## config.mk

```make
export PLATFORM = asap7
export DESIGN_NAME = uart_tx_arbiter
export DESIGN_NICKNAME = d
export VERILOG_FILES = /design/src/rtl/uart_tx_arbiter.sv
export SDC_FILE = /design/constraint.sdc
export NUM_CORES = 1
export LEC_CHECK = 0
export ABC_AREA = 1
export CAP_MARGIN = 20
export CORE_MARGIN = 2
export CORE_UTILIZATION = 50
export CORNER = BC
export CTS_CLUSTER_SIZE = 12
export DETAILED_ROUTE_END_ITERATION = 8
export DONT_BUFFER_PORTS = 1
export PLACE_DENSITY = 0.7
export REMOVE_ABC_BUFFERS = 1
export SLEW_MARGIN = 25
export SYNTH_ARGS = -nofsm -noshare
export SYNTH_HDL_FRONTEND = slang
export SYNTH_SLANG_ARGS = --single-unit
export TNS_END_PERCENT = 1
```

## constraint.sdc

```tcl
# times in ps, capacitances in fF
create_clock -name clk -period 170 [get_ports clk]
set_input_delay 51 -clock clk [delete_from_list [all_inputs] [get_ports clk]]
set_output_delay 51 -clock clk [all_outputs]
set_load 10 [all_outputs]
```

## src/rtl/uart_tx_arbiter.sv

```systemverilog
// Round-robin arbiter that shares one UART transmitter between two word-wide requesters.
// Optional WAIT-state abort timer is built when UART_TX_ARB_TIMEOUT_EN is defined.

module uart_tx_arbiter #(
    parameter int WORD_BYTES     = 4,
    parameter int LEN_W          = 2,
    parameter int TIMEOUT_CYCLES = 1048576
) (
    input  logic                    clk,
    input  logic                    rst,

    input  logic                    req0_valid,
    input  logic [8*WORD_BYTES-1:0] req0_data,
    input  logic [LEN_W-1:0]        req0_len,
    output logic                    req0_ready,
    output logic                    req0_done,

    input  logic                    req1_valid,
    input  logic [8*WORD_BYTES-1:0] req1_data,
    input  logic [LEN_W-1:0]        req1_len,
    output logic                    req1_ready,
    output logic                    req1_done,

    output logic                    uart_send,
    output logic [7:0]              uart_data,
    input  logic                    uart_sent,

    output logic                    busy,
    output logic                    grant,
    output logic                    err_timeout
);

    localparam int                DATA_W  = 8 * WORD_BYTES;
    localparam logic [LEN_W-1:0]  LEN_MAX = LEN_W'(WORD_BYTES - 1);

    typedef enum logic [2:0] {
        IDLE,
        SEND,
        WAIT,
        NEXT,
        DONE
    } state_t;

    state_t              state, state_next;
    logic [DATA_W-1:0]   shift, shift_next;
    logic [LEN_W-1:0]    cnt, cnt_next;
    logic                grant_next;
    logic                winner;
    logic                accept;
    logic                abort;
    logic                timeout_hit;

    function automatic logic [LEN_W-1:0] clamp_len(input logic [LEN_W-1:0] len);
        return (len > LEN_MAX) ? LEN_MAX : len;
    endfunction

`ifdef UART_TX_ARB_TIMEOUT_EN
    localparam int TO_W = (TIMEOUT_CYCLES > 1) ? $clog2(TIMEOUT_CYCLES) : 1;

    logic [TO_W-1:0] to_cnt;

    // Held at zero outside WAIT, so every WAIT visit starts counting from 0.
    always_ff @(posedge clk) begin
        if (rst || state != WAIT) begin
            to_cnt <= '0;
        end else begin
            to_cnt <= to_cnt + TO_W'(1);
        end
    end

    assign timeout_hit = (state == WAIT) && (to_cnt == TO_W'(TIMEOUT_CYCLES - 1));
`else
    assign timeout_hit = 1'b0;
`endif

    always_comb begin
        // NOTE: every signal driven here gets a default first, so no latch can be inferred.
        state_next = state;
        shift_next = shift;
        cnt_next   = cnt;
        grant_next = grant;
        winner     = 1'b0;
        accept     = 1'b0;
        abort      = 1'b0;

        case (state)
            IDLE: begin
                if (req0_valid || req1_valid) begin
                    winner     = (req0_valid && req1_valid) ? ~grant : req1_valid;
                    accept     = 1'b1;
                    grant_next = winner;
                    shift_next = winner ? req1_data : req0_data;
                    cnt_next   = clamp_len(winner ? req1_len : req0_len);
                    state_next = SEND;
                end
            end
            SEND: begin
                state_next = WAIT;
            end
            WAIT: begin
                // A frame completing on the terminal count wins over the abort.
                if (uart_sent) begin
                    state_next = (cnt == '0) ? DONE : NEXT;
                end else if (timeout_hit) begin
                    abort      = 1'b1;
                    state_next = DONE;
                end
            end
            NEXT: begin
                shift_next = shift >> 8;
                cnt_next   = cnt - LEN_W'(1);
                state_next = SEND;
            end
            DONE: begin
                state_next = IDLE;
            end
            default: begin
                state_next = IDLE;
            end
        endcase
    end

    always_ff @(posedge clk) begin
        if (rst) begin
            // NOTE: the shift register is ordinary flops, not a memory, so it is reset with everything else.
            state       <= IDLE;
            shift       <= '0;
            cnt         <= '0;
            grant       <= 1'b1;
            req0_ready  <= 1'b0;
            req1_ready  <= 1'b0;
            req0_done   <= 1'b0;
            req1_done   <= 1'b0;
            uart_send   <= 1'b0;
            uart_data   <= 8'h00;
            busy        <= 1'b0;
            err_timeout <= 1'b0;
        end else begin
            // NOTE: non-blocking only; outputs are registered from next-state so they line up with it.
            state       <= state_next;
            shift       <= shift_next;
            cnt         <= cnt_next;
            grant       <= grant_next;
            req0_ready  <= accept && !winner;
            req1_ready  <= accept && winner;
            uart_send   <= (state_next == SEND);
            if (state_next == SEND) begin
                uart_data <= shift_next[7:0];
            end
            req0_done   <= (state_next == DONE) && !grant;
            req1_done   <= (state_next == DONE) && grant;
            busy        <= (state_next != IDLE);
            err_timeout <= abort;
        end
    end

endmodule
```

==> impl_metrics.env, run 1 <==
export IMPL_synthesis_yosys_warnings=1
export IMPL_most_area_consuming_cells_after_synthesis="DFFHQNx1 31%, AOI21x1 19%, NOR2x1 11%"
export IMPL_cp_end_kind="output port"
export IMPL_p_leak_nw=26.36
export IMPL_post_route_cells_drive_above_1_share_pct=25.71
export IMPL_cts_buffers_inserted=5
export IMPL_die_area_um2=172.3
export IMPL_drv_max_cap_violation_count=0
export IMPL_buffer_ports_inserted=0
export IMPL_cp_slowest_cell="DFFHQNx1"
export IMPL_final_max_slew_viol_count=0
export IMPL_hpwl_um=684.7
export IMPL_grt_first_pass_wirelength_um=1401
export IMPL_power_internal_uw=738.5
export IMPL_mostFrequentLayoutCell="AOI21x1"
export IMPL_clkPwrFrac_pct=16.0
export IMPL_synthesized_cell_area_um2=41.64
export IMPL_grt_util_m4_pct=3.059
export IMPL_placed_cell_area_um2=43.51
export IMPL_cts_root_buf="BUFx2"
export IMPL_final_core_util_pct=54.98
export IMPL_worstPathArrival_ps=116
export IMPL_power_share_combinational_pct=41.7
export IMPL_multiInputGateArea_um2=25.24
export IMPL_final_min_period_over_clock_period_pct=98.28
export IMPL_bufs_on_longest_clock_path=2
export IMPL_gr_max_usage_layer="M2"
export IMPL_initial_core_util_pct=51.51
export IMPL_timing_critical_path_buf_inv=2
export IMPL_kind_of_path_behind_the_tightest_hold_check="primary input to register"
export IMPL_use_m3_pct=11.50
export IMPL_ant_diodes=0
export IMPL_grt_pass1_vias=2756
export IMPL_total_switching_power_uw=473.1
export IMPL_detailedPlace_worstSlack_ps=4.725
export IMPL_critical_path_cell_chain="INVx2 > BUFx6f"
export IMPL_register_bit_total_from_synthesis=44
export IMPL_power_ir_vdd_worst_v=0.006457
export IMPL_synthesis_area_per_instance_um2=0.1203
export IMPL_fmax_mhz=5986
export IMPL_layout_min_cycle_time_ps=167.1
export IMPL_y_dimension_of_the_die_um=13.13
export IMPL_p_per_area_nw_per_um2=27260
export IMPL_timing_final_setup_violations=0
export IMPL_worst_slew_pin_slew_ps=90.82
export IMPL_cts_hold_fix_buffers=0
export IMPL_ctsHtreeMaxLevel=2
export IMPL_critPathRequiredTime_ps=119
export IMPL_clock_sink_count=44
export IMPL_p_seq_share_pct=42.3
export IMPL_floorplan_rows=33
export IMPL_drt_pass1_iterations=4
export IMPL_finalWirelength_um=869
export IMPL_drc=0
export IMPL_largest_net_degree_at_the_start_of_global_routing=39
export IMPL_worst_path_largest_cell_delay_ps=45
export IMPL_slew_limit_headroom_pct=71.62
export IMPL_design_portCount=89
export IMPL_outcome="finished clean"
export IMPL_instance_count_of_the_mapped_netlist=346
export IMPL_worst_skew_pair_late_latency_ps=39
export IMPL_critical_path_max_fanout=3
export IMPL_synth_area_leader_cell="DFFHQNx1"
export IMPL_critPathKind="register to output port"
export IMPL_overflow=0
export IMPL_nFillCells=468
export IMPL_design_final_nets=422
export IMPL_cts_reportedPaths_clkPinSlew_ps=28
export IMPL_most_common_layout_cells="68 x AOI21x1, 53 x NOR2x1, 42 x DFFHQNx1"
export IMPL_horizontal_die_dimension_um=13.13
export IMPL_dr_total_vias=2727
export IMPL_core_region_area_um2=80.83
export IMPL_final_design_area_no_fill_um2=44.44
export IMPL_finalWeightedCongestion=0.5218
export IMPL_fin_skew_ps=2.679
export IMPL_synth_distinct_cells=22
export IMPL_via_per_inst=6.555
export IMPL_gr_usage_m2_pct=13.11
export IMPL_p_sw_share_pct=39.05
export IMPL_seq_area_um2=12.86
export IMPL_ys_seq_area_share_pct=30.81
export IMPL_final_setup_worst_slack_ps=2.932
export IMPL_tritoncts="built"
export IMPL_grt_util_all_layers_pct=6.219
export IMPL_area_growth_synth_to_final_pct=6.724
export IMPL_finalHoldViolations=0
export IMPL_first_iter_violations=37
export IMPL_routedWlPerCell_um=2.089
export IMPL_ant_nets=0
export IMPL_synthDominantCellAreaShare_pct=30.81
export IMPL_crit_path_launch_type="register"
export IMPL_crit_family="flip-flops"
worst reg2reg max path: stages (launching register included):
cell,delay [ps]
DFFHQNx1,50
INVx2,19
NAND3x2,13
BUFx3,28
NOR2x1,26
AOI21x1,10
AOI21x1,9
worst paths after layout:
check,startpoint,end,slack (ps),cells past startpoint
worst max-delay path,grant,grant,3,2
worst max register to register,state[1],cnt[0],4,6
worst min register to register,shift[26],shift[18],48,3
worst min-delay path,rst,shift[12],7,1
routing by layer:
metal / routed length, um / vias up
M6: 0 / 0
M7: 0 / -
M1: - / 1109
M5: 63 / 0
M2: 325 / 1393
M3: 393 / 165
M4: 88 / 60
sequential cells by signal, summed over array words and instances, names as in the netlist, 2 cells and up:
register / count
shift: 24
uart_data: 8
state: 3
cnt: 2
synth_stat cells:
cell	instances
NAND2x2	1
AND2x2	2
OAI21x1	5
INVx2	2
NOR2x1	53
OA21x2	3
BUFx3	4
BUFx2	16
BUFx6f	2
AO21x1	28
XOR2x2	1
DFFHQNx1	44
TIELOx1	1
AOI21x1	68
NAND3x2	1
NAND2x1	15
INVx1	34
AND3x1	4
NAND3x1	19
OR2x2	39
NOR2x2	3
BUFx4f	1
kinds of logic (layout without fill, tap and decap cells):
group	after synthesis	after routing	synth area share, %
AO/OA/AOI/OAI	104	104	27.07
flip-flops	44	44	30.81
other	1	1	0.1050
AND/OR/NAND/NOR	137	137	33.16
XOR/XNOR	1	1	0.3852
buffers and inverters	59	63	8.473
power groups by stage:
stage                     combinational, mW  sequential (mW)  clock (mW)
after detailed placement              0.502            0.526           0
after global placement                0.500            0.525           0
after global routing                  0.529            0.516       0.208
after CTS                             0.508            0.510       0.197
final                                 0.505            0.512       0.194
after floorplan                       0.418            0.523           0
through the flow:
step           hold WS [ps]  instances  power [mW]  setup TNS [ps]
2_1_floorplan         41.82        323      0.9407           -1913
3_3_place_gp          42.90        407       1.025               0
4_1_cts               5.648        416       1.215               0
5_1_grt               3.534        416       1.253          -1.714
3_5_place_dp          43.55        407       1.028               0
6_report              6.745        416       1.212               0
area by class of cell:
class	instances	share of cell area (%)
sequential	44	28.94
timing repair buffer	19	4.528
tie	1	0.09843
clock buffer	8	1.411
inverter	36	3.904
tap	66	4.331
multi-input combinational	242	56.79
timing repair:
item / CTS / global route
endpoints found under the setup margin: 1 / 24
resized for setup: 2 / 11
cloned: 0 / 0
pin swaps: 0 / 0
setup buffers: 1 / 0
Power figures use the tool's default switching activity.
==> run 2, diff against run 1 <==
--- a/config.mk
+++ b/config.mk
@@ -5,7 +5,6 @@
 export SDC_FILE = /design/constraint.sdc
 export NUM_CORES = 1
 export LEC_CHECK = 0
-export ABC_AREA = 1
 export CAP_MARGIN = 20
 export CORE_MARGIN = 2
 export CORE_UTILIZATION = 50
==> run 2 against run 1 <==
The run now ends with setup timing unresolved. Cell area fell by 12%. Sequential power fell by 3%. Setup slack got worse by 9.5 ps. Via count fell by 11%. Routed wire length fell by 10%. Non-clock buffer count rose by 4. Global-route usage barely moved. Area after synthesis fell by 13%. Critical path depth rose by 1. Combinational power fell by 18%. Synthesized cell count fell by 15%. Critical path type unchanged.
==> impl_metrics.env, run 2 <==
export IMPL_most_common_layout_cells="61 x OA21x2, 52 x AND2x2, 42 x DFFHQNx1"
export IMPL_worst_slew_pin_slew_ps=73.10
export IMPL_cts_reportedPaths_clkPinSlew_ps=28
export IMPL_p_total_mw=1.100
export IMPL_holdPathEnd="req0_ready"
export IMPL_ctsHtreeMaxLevel=2
export IMPL_tritoncts="built"
export IMPL_grt_pass1_vias=2403
export IMPL_overflow=0
export IMPL_drv_max_cap_violation_count=0
export IMPL_synth_top_flop_cell="DFFHQNx1"
export IMPL_cp_end_kind="output port"
export IMPL_cts_root_buf="BUFx2"
export IMPL_nFillCells=394
export IMPL_power_ir_vdd_worst_v=0.005597
export IMPL_critical_path_max_fanout=2
export IMPL_cp_depth=3
export IMPL_final_cell_count_no_fill=361
export IMPL_critical_path_cell_chain="BUFx6f > INVx4 > BUFx12f"
export IMPL_post_synth_top_count_cell="OA21x2"
export IMPL_r2r_start="state[0]"
export IMPL_async_reset_ff_share_pct=0
export IMPL_p_per_area_nw_per_um2=27980
export IMPL_drc=0
export IMPL_timing_final_setup_violations=1
export IMPL_synthesis_area_per_instance_um2=0.1234
export IMPL_ant_diodes=0
export IMPL_worstPathArrival_ps=126
export IMPL_slew_limit_headroom_pct=77.16
export IMPL_largest_net_degree_at_the_start_of_global_routing=38
export IMPL_final_setup_worst_slack_ps=-6.530
export IMPL_ant_nets=0
export IMPL_most_area_consuming_cells_after_synthesis="DFFHQNx1 35%, OA21x2 17%, AND2x2 13%"
export IMPL_ys_seq_area_share_pct=35.50
export IMPL_core_region_area_um2=68.23
export IMPL_post_route_cells_drive_above_1_share_pct=53.82
export IMPL_finalWirelength_um=781
export IMPL_setup_tns_ps=-6.530
export IMPL_largest_register_ffs=24
export IMPL_initial_core_util_pct=52.97
export IMPL_fmax_mhz=5665
export IMPL_crit_family="flip-flops"
export IMPL_worst_path_largest_cell_delay_ps=48
export IMPL_register_bit_total_from_synthesis=44
export IMPL_reg2regPathDepth=5
export IMPL_kind_of_path_behind_the_tightest_hold_check="primary input to register"
export IMPL_biggestRegsByFlops="shift x24, uart_data x8, state x3"
export IMPL_finalHoldViolations=0
export IMPL_first_iter_violations=42
export IMPL_cell_depth_of_the_worst_hold_path=2
export IMPL_hpwl_um=621.8
export IMPL_design_portCount=89
export IMPL_critPathKind="register to output port"
export IMPL_grt_first_pass_wirelength_um=1216
export IMPL_m3WireLength_um=325
export IMPL_synth_area_leader_cell="DFFHQNx1"
export IMPL_grt_setup_unrepaired="true"
export IMPL_final_min_period_over_clock_period_pct=103.8
export IMPL_mostFrequentLayoutCell="OA21x2"
export IMPL_cts_buffers_inserted=5
export IMPL_cp_startpoint="grant"
export IMPL_grt_util_all_layers_pct=6.225
export IMPL_holdCritStartpoint="rst"
export IMPL_crit_path_launch_type="register"
export IMPL_synthesized_cell_area_um2=36.14
export IMPL_area_growth_synth_to_final_pct=8.713
export IMPL_die_area_um2=156.3
export IMPL_design_final_nets=373
export IMPL_dr_total_vias=2437
export IMPL_layout_min_cycle_time_ps=176.5
export IMPL_timing_critical_path_buf_inv=3
export IMPL_r2r_path_end="shift[8]"
export IMPL_via_per_inst=6.751
export IMPL_top_register="shift"
export IMPL_final_max_slew_viol_count=0
export IMPL_finalWeightedCongestion=0.5354
export IMPL_outcome="complete, but fails checks"
export IMPL_hold_ws_ps=14.66
export IMPL_worst_skew_pair_late_latency_ps=39
export IMPL_synthDominantCellAreaShare_pct=35.50
export IMPL_fin_skew_ps=3.510
export IMPL_horizontal_die_dimension_um=12.50
export IMPL_bufs_on_longest_clock_path=2
export IMPL_instance_count_of_the_mapped_netlist=293
export IMPL_synthesis_yosys_warnings=1
export IMPL_timing_reg2reg_setup_slack_ps=6
export IMPL_route_layer_m2_wl_um=272
export IMPL_floorplan_rows=30
export IMPL_final_core_util_pct=57.59
export IMPL_buffer_ports_inserted=0
export IMPL_y_dimension_of_the_die_um=12.50
export IMPL_critPathRequiredTime_ps=119
export IMPL_p_leak_nw=25.56
export IMPL_clock_sink_count=44
export IMPL_routedWlPerCell_um=2.163
export IMPL_synth_cells_most_frequent="61 x OA21x2, 52 x AND2x2, 44 x DFFHQNx1"
export IMPL_violations_in_the_final_reports="setup timing"
export IMPL_placed_cells_incl_taps=349
export IMPL_drt_pass1_iterations=3
export IMPL_synth_distinct_cells=27
export IMPL_wl_m4_um=94
export IMPL_cp_slowest_cell="DFFHQNx2"
run 2: cell types whose count changed after synthesis, sizes merged, moves of 12 or more:
| cell | before | now |
|---|---|---|
| NOR2 | 56 | 10 |
| OR2 | 39 | 1 |
| NAND2 | 16 | 4 |
| OA21 | 3 | 61 |
| AND2 | 2 | 52 |
| AOI21 | 68 | 3 |
| NAND3 | 20 | 0 |
| OAI22 | 0 | 16 |
| AO21 | 28 | 14 |
run 2: worst max-delay path by stage:
| stage | end | slack (ps) |
|---|---|---|
| global route | grant | -12 |
| floorplan | shift[10] | -110 |
| finish | grant | -7 |
| global placement | shift[27] | 4 |
| detailed placement | shift[9] | 3 |
| CTS | grant | -7 |
run 2: area by class of cell:
cell class / instances / area, um^2 / share of cell area, %
multi-input cells: 197 / 20.06 / 51.06
flip-flops and latches: 44 / 12.86 / 32.73
repair buffers: 23 / 2.639 / 6.716
well taps: 60 / 1.750 / 4.453
inverters: 28 / 1.312 / 3.340
clock buffers: 8 / 0.6269 / 1.596
tie cells: 1 / 0.04374 / 0.1113
run 2: what timing repair did:
| item | in CTS | in global routing |
|---|---|---|
| gates cloned | 0 | 0 |
| endpoints found under the hold margin | 0 | 2 |
| endpoints found under the setup margin | 1 | 9 |
| hold buffers | 0 | 1 |
| resized for setup | 7 | 3 |
| setup buffers | 3 | 0 |
run 2: per-stage QoR:
stage	instance area [um^2]	worst slack (ps)
2_1_floorplan	34.18	-110.0
3_3_place_gp	38.05	3.886
3_5_place_dp	38.05	2.784
4_1_cts	39.18	-6.736
5_1_grt	39.29	-12.02
6_report	39.29	-6.530
run 2: layer usage:
metal	share of wire (%)	track usage, %
M6	0	0
M5	11	4.455
M4	12	3.566
M3	42	11.31
M7	0	0
M2	35	11.52
run 2: report_power, final:
part	leakage, nW	total (mW)	internal [mW]	switching, mW
clock	0.391	0.188	0.0689	0.119
sequential	7.18	0.498	0.463	0.0354
combinational	18.0	0.413	0.199	0.214
run 2: kinds of logic (layout without fill, tap and decap cells):
family / Yosys count / count (layout) / share of synthesized area, %
AOI/OAI and AO/OA: 114 / 114 / 34.81
buffers and inverters: 51 / 59 / 8.875
DFF: 44 / 44 / 35.50
other: 1 / 1 / 0.1210
and+or+nand+nor: 83 / 83 / 20.69
==> run 3, diff against run 2 <==
--- a/config.mk
+++ b/config.mk
@@ -6,13 +6,16 @@
 export NUM_CORES = 1
 export LEC_CHECK = 0
 export CAP_MARGIN = 20
+export CELL_PAD_IN_SITES_DETAIL_PLACEMENT = 0
+export CELL_PAD_IN_SITES_GLOBAL_PLACEMENT = 1
 export CORE_MARGIN = 2
-export CORE_UTILIZATION = 50
+export CORE_UTILIZATION = 43
 export CORNER = BC
 export CTS_CLUSTER_SIZE = 12
 export DETAILED_ROUTE_END_ITERATION = 8
 export DONT_BUFFER_PORTS = 1
-export PLACE_DENSITY = 0.7
+export MAX_ROUTING_LAYER = M5
+export PLACE_DENSITY_LB_ADDON = 0.1
 export REMOVE_ABC_BUFFERS = 1
 export SLEW_MARGIN = 25
 export SYNTH_ARGS = -nofsm -noshare
==> run 3 against run 2 <==
The run still ends with setup timing unresolved. Critical path type unchanged. Largest power group unchanged. Critical path depth stayed put. Final cell count is 1.9% higher. Via count is 0.57% higher.
==> impl_metrics.env, run 3 (synthesis gave the netlist of run 2 again) <==
export IMPL_outcome="complete, but fails checks"
export IMPL_violations_in_the_final_reports="setup timing"
export IMPL_initial_core_util_pct=44.71
export IMPL_bufs_on_longest_clock_path=2
export IMPL_final_min_period_over_clock_period_pct=102.0
export IMPL_ctsHtreeMaxLevel=2
export IMPL_crit_path_launch_type="register"
export IMPL_finalHoldViolations=0
export IMPL_tritoncts="built"
export IMPL_worstPathArrival_ps=122
export IMPL_power_ir_vdd_worst_v=0.005680
export IMPL_largest_net_degree_at_the_start_of_global_routing=33
export IMPL_core_region_area_um2=80.83
export IMPL_detailedPlace_worstSlack_ps=-1.048
export IMPL_grt_first_pass_wirelength_um=1216
export IMPL_critPathKind="register to output port"
export IMPL_p_leak_nw=25.61
export IMPL_y_dimension_of_the_die_um=13.17
export IMPL_design_portCount=89
export IMPL_layout_min_cycle_time_ps=173.3
export IMPL_timing_critical_path_buf_inv=3
export IMPL_worst_skew_pair_late_latency_ps=40
export IMPL_placed_cells_incl_taps=356
export IMPL_mostFrequentLayoutCell="OA21x2"
export IMPL_buffer_ports_inserted=0
export IMPL_final_max_slew_viol_count=0
export IMPL_final_cell_count_no_fill=368
export IMPL_via_per_inst=6.660
export IMPL_cts_reportedPaths_clkPinSlew_ps=28
export IMPL_design_final_nets=375
export IMPL_largest_register_ffs=24
export IMPL_crit_family="flip-flops"
export IMPL_critPathRequiredTime_ps=119
export IMPL_worst_slew_pin_slew_ps=73.43
export IMPL_routedWlPerCell_um=2.188
export IMPL_kind_of_path_behind_the_tightest_hold_check="primary input to register"
export IMPL_cts_buffers_inserted=5
export IMPL_fin_skew_ps=3.917
export IMPL_dr_total_vias=2451
export IMPL_first_iter_violations=35
export IMPL_area_growth_synth_to_final_pct=9.600
export IMPL_die_area_um2=173.4
export IMPL_horizontal_die_dimension_um=13.17
export IMPL_grt_pass1_vias=2403
export IMPL_fmax_mhz=5769
export IMPL_drv_max_cap_violation_count=0
export IMPL_most_common_layout_cells="61 x OA21x2, 52 x AND2x2, 43 x DFFHQNx1"
export IMPL_cp_end_kind="output port"
export IMPL_critical_path_cell_chain="BUFx3 > INVx3 > BUFx6f"
export IMPL_timing_final_setup_violations=1
export IMPL_p_total_mw=1.121
export IMPL_finalWeightedCongestion=0.5673
export IMPL_worst_path_largest_cell_delay_ps=42
export IMPL_drt_pass1_iterations=4
export IMPL_grt_setup_unrepaired="true"
export IMPL_finalWirelength_um=805
export IMPL_ant_nets=0
export IMPL_final_setup_worst_slack_ps=-3.329
export IMPL_grt_util_all_layers_pct=7.222
export IMPL_drc=0
export IMPL_post_route_cells_drive_above_1_share_pct=55.30
export IMPL_floorplan_rows=33
export IMPL_ant_diodes=0
export IMPL_biggestRegsByFlops="shift x24, uart_data x8, state x3"
export IMPL_clock_sink_count=44
export IMPL_overflow=0
export IMPL_cts_root_buf="BUFx2"
export IMPL_top_register="shift"
export IMPL_slew_limit_headroom_pct=77.05
export IMPL_p_per_area_nw_per_um2=28290
export IMPL_cp_slowest_cell="DFFHQNx1"
export IMPL_critical_path_max_fanout=2
export IMPL_hpwl_um=634
## run 3: layout make-up
type / instances / area [um^2]
Fill cell: 469 / 41.22
Clock buffer: 7 / 0.6707
Multi-Input combinational cell: 197 / 20.08
Sequential cell: 44 / 12.85
Inverter: 28 / 1.356
Timing Repair Buffer: 25 / 2.697
Tap cell: 66 / 1.925
Tie cell: 1 / 0.04374
## run 3: path summary, 6_finish.rpt
kind | startpoint | endpoint | slack [ps] | cells past startpoint
setup / recovery | grant | grant | -3 | 3
hold / removal | rst | req0_ready | 14 | 2
setup reg to reg | state[0] | shift[17] | 2 | 6
hold reg to reg | shift[8] | shift[8] | 52 | 2
## run 3: through the flow
stage | utilization [%] | cell area, um^2 | hold WS (ps) | TNS (ps)
CTS | 48.59 | 39.28 | 0.6716 | -3.623
detailed placement | 47.40 | 38.32 | 46.66 | -2.101
global placement | 47.40 | 38.32 | 46.60 | -0.7943
global route | 49.01 | 39.61 | 11.49 | -32.96
finish | 49.01 | 39.61 | 13.87 | -3.329
floorplan | - | 34.18 | 45.73 | -3351
## run 3: power breakdown
group          switching, mW  internal [mW]
clock                  0.119         0.0872
combinational          0.216          0.200
sequential            0.0357          0.463
## run 3: timing repair
| item | 4_1_cts | 5_1_grt |
|---|---|---|
| gates resized for setup | 2 | 10 |
| endpoints found under the hold margin | 0 | 2 |
| setup buffers | 3 | 1 |
| cloned | 0 | 0 |
| hold buffers | 0 | 1 |
| setup endpoints to repair | 1 | 37 |
## run 3: layer usage
| metal | global-route usage [%] | vias up | wire (um) |
|---|---|---|---|
| M5 | 3.363 | 0 | 72 |
| M3 | 8.993 | 150 | 317 |
| M6 | - | 0 | 0 |
| M7 | - | - | 0 |
| M2 | 10.32 | 1242 | 282 |
| M1 | - | 1010 | - |
| M4 | 5.151 | 49 | 132 |
